### config.mk
export PLATFORM = asap7
export DESIGN_NAME = uart_rx_cmd
export DESIGN_NICKNAME = d
export VERILOG_FILES = /design/src/rtl/uart_pkg.sv /design/src/rtl/uart_rx_core.sv /design/src/rtl/uart_rx_cmd.sv
export SDC_FILE = /design/constraint.sdc
export NUM_CORES = 1
export LEC_CHECK = 0
export ABC_CLOCK_PERIOD_IN_PS = 260
export BUFFER_PORTS_ARGS = -buffer_cell BUFx2_ASAP7_75t_R
export CELL_PAD_IN_SITES_DETAIL_PLACEMENT = 2
export CELL_PAD_IN_SITES_GLOBAL_PLACEMENT = 2
export CORE_UTILIZATION = 24
export CORNER = BC
export CTS_CLUSTER_SIZE = 10
export DETAILED_ROUTE_END_ITERATION = 10
export GPL_TIMING_DRIVEN = 0
export PLACE_DENSITY = 0.63
export SKIP_LAST_GASP = 1
export SYNTH_ARGS = -nofsm -noshare
export SYNTH_HDL_FRONTEND = slang
export SYNTH_HIERARCHICAL = 1
export SYNTH_MINIMUM_KEEP_SIZE = 0
export SYNTH_SLANG_ARGS = --single-unit
### constraint.sdc
# times in ps, capacitances in fF
create_clock -name hw_clk -period 260 [get_ports hw_clk]
set_input_delay 26 -clock hw_clk [delete_from_list [all_inputs] [get_ports hw_clk]]
set_output_delay 26 -clock hw_clk [all_outputs]
set_load 5 [all_outputs]
### src/rtl/uart_pkg.sv
// Shared UART definitions: receiver FSM state encoding and the board baud constant.
// The transmit side reuses DEFAULT_CLKS_PER_BIT so both directions agree on the baud rate.
package uart_pkg;

  localparam int unsigned HW_CLK_HZ            = 12_000_000;
  localparam int unsigned BAUD_RATE            = 9600;
  localparam int unsigned DEFAULT_CLKS_PER_BIT = HW_CLK_HZ / BAUD_RATE;

  typedef enum logic [2:0] {
    RX_IDLE,
    RX_START,
    RX_DATA,
    RX_STOP,
    RX_WAIT_IDLE
  } rx_state_e;

endpackage

### src/rtl/uart_rx_core.sv
// 8N1 receiver core: input synchronizer, mid-bit sampling FSM and LSB-first shift register.
// Delivers framed bytes with a one-cycle rx_valid, or a one-cycle frame_err on a low stop bit.
module uart_rx_core
  import uart_pkg::*;
#(
  parameter int unsigned CLKS_PER_BIT = DEFAULT_CLKS_PER_BIT,
  parameter int unsigned SYNC_STAGES  = 2
) (
  input  logic       hw_clk,
  input  logic       rst_n,
  input  logic       uartrx,
  output logic [7:0] rx_data,
  output logic       rx_valid,
  output logic       frame_err,
  output logic       busy
);

  localparam int unsigned      CNT_W         = $clog2(CLKS_PER_BIT);
  localparam logic [CNT_W-1:0] CNT_LAST      = CNT_W'(CLKS_PER_BIT - 1);
  localparam logic [CNT_W-1:0] CNT_HALF_LAST = CNT_W'(CLKS_PER_BIT / 2 - 1);

  logic [SYNC_STAGES-1:0] sync_q, sync_d;
  logic                   rx_s;
  rx_state_e              state_q, state_d;
  logic [CNT_W-1:0]       cnt_q, cnt_d;
  logic [2:0]             bit_idx_q, bit_idx_d;
  logic [7:0]             shift_q, shift_d;
  logic [7:0]             rx_data_q, rx_data_d;
  logic                   rx_valid_q, rx_valid_d;
  logic                   frame_err_q, frame_err_d;

  assign sync_d = {sync_q[SYNC_STAGES-2:0], uartrx};
  assign rx_s   = sync_q[SYNC_STAGES-1];

  always_comb begin
    // NOTE: every signal gets a default before the case so no path leaves it unassigned (no latches).
    state_d     = state_q;
    cnt_d       = cnt_q + 1'b1;
    bit_idx_d   = bit_idx_q;
    shift_d     = shift_q;
    rx_data_d   = rx_data_q;
    rx_valid_d  = 1'b0;
    frame_err_d = 1'b0;
    unique case (state_q)
      RX_IDLE: begin
        cnt_d = '0;
        if (!rx_s) state_d = RX_START;
      end
      RX_START: begin
        // Line must still be low at mid-start-bit, otherwise it was a glitch.
        if (cnt_q == CNT_HALF_LAST) begin
          cnt_d     = '0;
          bit_idx_d = '0;
          state_d   = rx_s ? RX_IDLE : RX_DATA;
        end
      end
      RX_DATA: begin
        if (cnt_q == CNT_LAST) begin
          cnt_d     = '0;
          shift_d   = {rx_s, shift_q[7:1]};
          bit_idx_d = bit_idx_q + 1'b1;
          if (bit_idx_q == 3'd7) state_d = RX_STOP;
        end
      end
      RX_STOP: begin
        // Returning to IDLE at mid-stop-bit lets a back-to-back start bit be caught.
        if (cnt_q == CNT_LAST) begin
          cnt_d = '0;
          if (rx_s) begin
            rx_data_d  = shift_q;
            rx_valid_d = 1'b1;
            state_d    = RX_IDLE;
          end else begin
            frame_err_d = 1'b1;
            state_d     = RX_WAIT_IDLE;
          end
        end
      end
      RX_WAIT_IDLE: begin
        cnt_d = '0;
        if (rx_s) state_d = RX_IDLE;
      end
      default: begin
        cnt_d   = '0;
        state_d = RX_IDLE;
      end
    endcase
  end

  // NOTE: sequential state uses non-blocking assignments so all flops update together at the edge.
  always_ff @(posedge hw_clk or negedge rst_n) begin
    if (!rst_n) begin
      sync_q      <= '1;
      state_q     <= RX_IDLE;
      cnt_q       <= '0;
      bit_idx_q   <= '0;
      shift_q     <= '0;
      rx_data_q   <= '0;
      rx_valid_q  <= 1'b0;
      frame_err_q <= 1'b0;
    end else begin
      sync_q      <= sync_d;
      state_q     <= state_d;
      cnt_q       <= cnt_d;
      bit_idx_q   <= bit_idx_d;
      shift_q     <= shift_d;
      rx_data_q   <= rx_data_d;
      rx_valid_q  <= rx_valid_d;
      frame_err_q <= frame_err_d;
    end
  end

  assign rx_data   = rx_data_q;
  assign rx_valid  = rx_valid_q;
  assign frame_err = frame_err_q;
  assign busy      = (state_q != RX_IDLE);

endmodule

### src/rtl/uart_rx_cmd.sv
// UART command receiver: wraps uart_rx_core and turns CMD_ON/CMD_OFF bytes into a
// persistent cmd_level, flagging any other byte with cmd_unknown alongside rx_valid.
module uart_rx_cmd
  import uart_pkg::*;
#(
  parameter int unsigned CLKS_PER_BIT = DEFAULT_CLKS_PER_BIT,
  parameter int unsigned SYNC_STAGES  = 2,
  parameter logic [7:0]  CMD_ON       = 8'h31,
  parameter logic [7:0]  CMD_OFF      = 8'h30
) (
  input  logic       hw_clk,
  input  logic       rst_n,
  input  logic       uartrx,
  output logic [7:0] rx_data,
  output logic       rx_valid,
  output logic       frame_err,
  output logic       busy,
  output logic       cmd_level,
  output logic       cmd_unknown
);

  logic is_on, is_off;
  logic cmd_level_q, cmd_level_d;

  uart_rx_core #(
    .CLKS_PER_BIT (CLKS_PER_BIT),
    .SYNC_STAGES  (SYNC_STAGES)
  ) u_core (
    .hw_clk    (hw_clk),
    .rst_n     (rst_n),
    .uartrx    (uartrx),
    .rx_data   (rx_data),
    .rx_valid  (rx_valid),
    .frame_err (frame_err),
    .busy      (busy)
  );

  assign is_on  = (rx_data == CMD_ON);
  assign is_off = (rx_data == CMD_OFF);

  // Only rx_valid qualifies the decode, so a byte with a framing error never reaches it.
  always_comb begin
    cmd_level_d = cmd_level_q;
    if (rx_valid && is_on)       cmd_level_d = 1'b1;
    else if (rx_valid && is_off) cmd_level_d = 1'b0;
  end

  always_ff @(posedge hw_clk or negedge rst_n) begin
    if (!rst_n) cmd_level_q <= 1'b0;
    else        cmd_level_q <= cmd_level_d;
  end

  assign cmd_level   = cmd_level_q;
  assign cmd_unknown = rx_valid && !is_on && !is_off;

endmodule

==> metrics.csv <==
stage,metric,value,unit
layout,post-layout util,0.2972,
setup_path,FF-to-FF path depth,6,
placement,hpwl dp,364.2,um
setup_path,crit path launch,u_core/cnt_q[1],
clock_tree,hold-fix buffers at CTS,2,
global_routing,GR Overflow Total,0,
drt,1st-iter DRT viols,55,
synthesis,synth unique cells,29,
synthesis,Synth async-reset ratio,1.000,
layout,# nets final,242,
pwr,Peak VDD IR,2.810,mV
layout,FILL cells,617,
timing,post-route setup TNS,0,ps
drt,# DRC,0,
placement,pre-CTS setup slack,21.71,ps
synthesis,cell area after synthesis,27.19,sq um
synthesis,Main synth FF type,DFFASRHQNx1,
global_routing,vias in the first global route,1775,
timing,endpoints failing setup,0,
synthesis,Synth area leader,DFFASRHQNx1,
floorplan,die width,12.64,um
worst_hold_path,HP Class,input port to async pin,
clock_tree,Sinks on Clock Net,38,
setup_path,crit path to,u_core/cnt_q[10],
drt,Pre-antenna DRT Iters,2,
clock_tree,Post-CTS Resized,0,
timing,worst hold margin,5.008,ps
flow_run,Max Cap Viol,0,
pwr,Tot Pwr,287.3,uW
synthesis,adder-cell area share of the yosys netlist,0,
synthesis,top cell types by occurrence after synthesis,"38 x DFFASRHQNx1, 23 x INVx1, 19 x NAND2x1",
global_routing,pin count of the biggest net entering global routing,39,
drt,WL per Instance,1.560,um
pwr,Cell Pwr Density,8673,nW/um^2
floorplan,num ports,16,
pwr,Leak,0.01677,uW
floorplan,Starting Density,0.2440,
drt,vias,1695,
drt,routed vias/inst,5.330,
drt,final wirelength,496,um
synthesis,Yosys reg bits,38,
clock_tree,clock slew at reported path FFs,26,ps
setup_path,Startpoint Class,flop,
layout,Antenna Cells,0,
floorplan,DIE HEIGHT,12.64,um
setup_path,Reg-to-Reg End,u_core/cnt_q[10],
synthesis,post-synthesis xor/xnor area fraction,0.03539,
drt,Routed Antenna Nets,0,
synthesis,largest family of logic cells by synthesized area,simple AND/OR/NAND/NOR gates,
timing,fin crit period,239.9,ps
setup_path,critical path endpoint category,flop,
synthesis,"Seq/Total Area, Yosys",0.5298,
timing,Slew Limit Headroom,0.5854,
floorplan,DIE AREA,159.9,sq um
global_routing,Tot GR Track Use,0.03980,
timing,Max Clk Rate,4168,MHz
global_routing,M4 capacity usage during global routing,0.01307,
synthesis,most common cell in the netlist,DFFASRHQNx1,
global_routing,M2 Track Usage GR,0.08864,
synthesis,synth top area cells,"DFFASRHQNx1 53%, NAND2x1 6.1%, AND3x1 5.8%, AOI21x1 4.3%, OA21x2 4.1%",
timing,RSZ-0062 raised after global routing,false,
setup_path,reg2reg start,u_core/cnt_q[1],
setup_path,CP Class,flop to flop,
clock_tree,setup bufs post-CTS,0,
setup_path,R2R setup slack,20,ps
timing,clk_skew,3.262,ps
outcome,outcome,"finished, final reports clean",
layout,layout cell share with drive strength beyond 1,0.3000,
synthesis,synthesized area per cell,0.1519,sq um
setup_path,Worst Path Max Fanout,5,
clock_tree,Skew-Pair Late Insertion Delay,39,ps
setup_path,worst endpoint required time,287,ps
floorplan,Row Count,39,
placement,RePlAce Congestion,0.4918,
synthesis,Synth top area share,0.5298,
clock_tree,CTS buffer count,5,
clock_tree,clock tree buffer depth,2,
synthesis,cell count after synthesis,179,
clock_tree,TritonCTS clock tree,done,
synthesis,"Warnings, synthesis",33,
timing,fin crit share,0.9228,
timing,Slew @ Worst Pin,132.7,ps
clock_tree,CTS H-tree lvls,2,
timing,fin worst setup slack,20.07,ps
global_routing,GR Layer Usage M3,0.08343,
global_routing,gr busiest metal,M2,
synthesis,simple-gate share of the synthesized area,0.2450,
timing,final hold vios,0,
floorplan,CORE AREA,111.5,sq um
synthesis,complex-gate fraction of the synthesized area,0.1271,
global_routing,first-pass GRT wire length,831,um
layout,P&R area growth vs syn,21.82,%
clock_tree,clk root buf,BUFx2,
timing,fin. max-slew vios,0,
setup_path,CP Data Arrival Time,267,ps
placement,IO buf count,15,
metal layers:
layer | vias up | routed length (um)
M3 | 30 | 252
M2 | 988 | 223
M6 | 0 | 0
M1 | 671 | -
M4 | 6 | 15
M7 | - | 0
M5 | 0 | 5
registers in the layout (all words and copies together) (netlist names):
register and cells:
u_core/rx_valid 1, u_core/rx_data 8, u_core/sync_q 2, cmd_level 1
u_core/shift_q 8, u_core/cnt_q 11, u_core/frame_err 1, u_core/bit_idx_q 3
u_core/state_q 3
area by class of cell:
type / count / area (sq um) / share of cell area
Buffer: 7 / 0.6124 / 0.01849
Sequential cell: 38 / 14.41 / 0.4349
Tap cell: 78 / 2.274 / 0.06866
Tie cell: 38 / 1.662 / 0.05018
Inverter: 23 / 1.006 / 0.03037
Timing Repair Buffer: 17 / 1.239 / 0.03741
Multi-Input combinational cell: 109 / 11.08 / 0.3345
Clock buffer: 8 / 0.8456 / 0.02553
where the power goes:
part	switching, uW	leakage [uW]	internal (uW)
combinational	10.3	0.0122	1.13
clock	74.7	0.000641	74.1
sequential	0.433	0.00391	127
total	85.3	0.0168	202
logic make-up after synthesis:
kind of cell	Yosys count
compound gates	31
xor+xnor	6
buf+inv	30
flops	38
other cells	2
simple gates	72
worst min path at each step:
| stage | startpoint | endpoint | slack (ps) | cells past startpoint |
|---|---|---|---|---|
| floorplan | rst_n | u_core/sync_q[0] | 0.2 | 0 |
| global placement | uartrx | u_core/sync_q[0] | 27 | 1 |
| detailed placement | uartrx | u_core/sync_q[0] | 27 | 1 |
| CTS | uartrx | u_core/sync_q[0] | 6 | 3 |
| global route | uartrx | u_core/sync_q[0] | 5 | 3 |
| finish | rst_n | u_core/rx_data[0] | 5 | 1 |
placed cells by master (no fill, tap or decap), drive strengths merged, types with 4 or more instances in the layout:
cell type  instances
OA21              11
XOR2               4
AOI21             10
INV               23
OR4                5
AND2              13
TIEHI             38
OR3                6
AND3              18
BUF               32
NAND2             19
DFFASRHQN         38
critical path: stages (launching register included):
cell,delay (ps)
DFFASRHQNx1,58
OR4x2,43
OR4x2,39
OR3x2,30
OR2x2,20
XOR2x2,25
AND2x4,13
through the flow:
| stage | cell area, sq um | std cells |
|---|---|---|
| after floorplan | 28.77 | 215 |
| after global placement | 32.13 | 308 |
| after detailed placement | 32.13 | 308 |
| after CTS | 33.13 | 318 |
| after global routing | 33.13 | 318 |
| final | 33.13 | 318 |
Power figures use the tool's default switching activity.
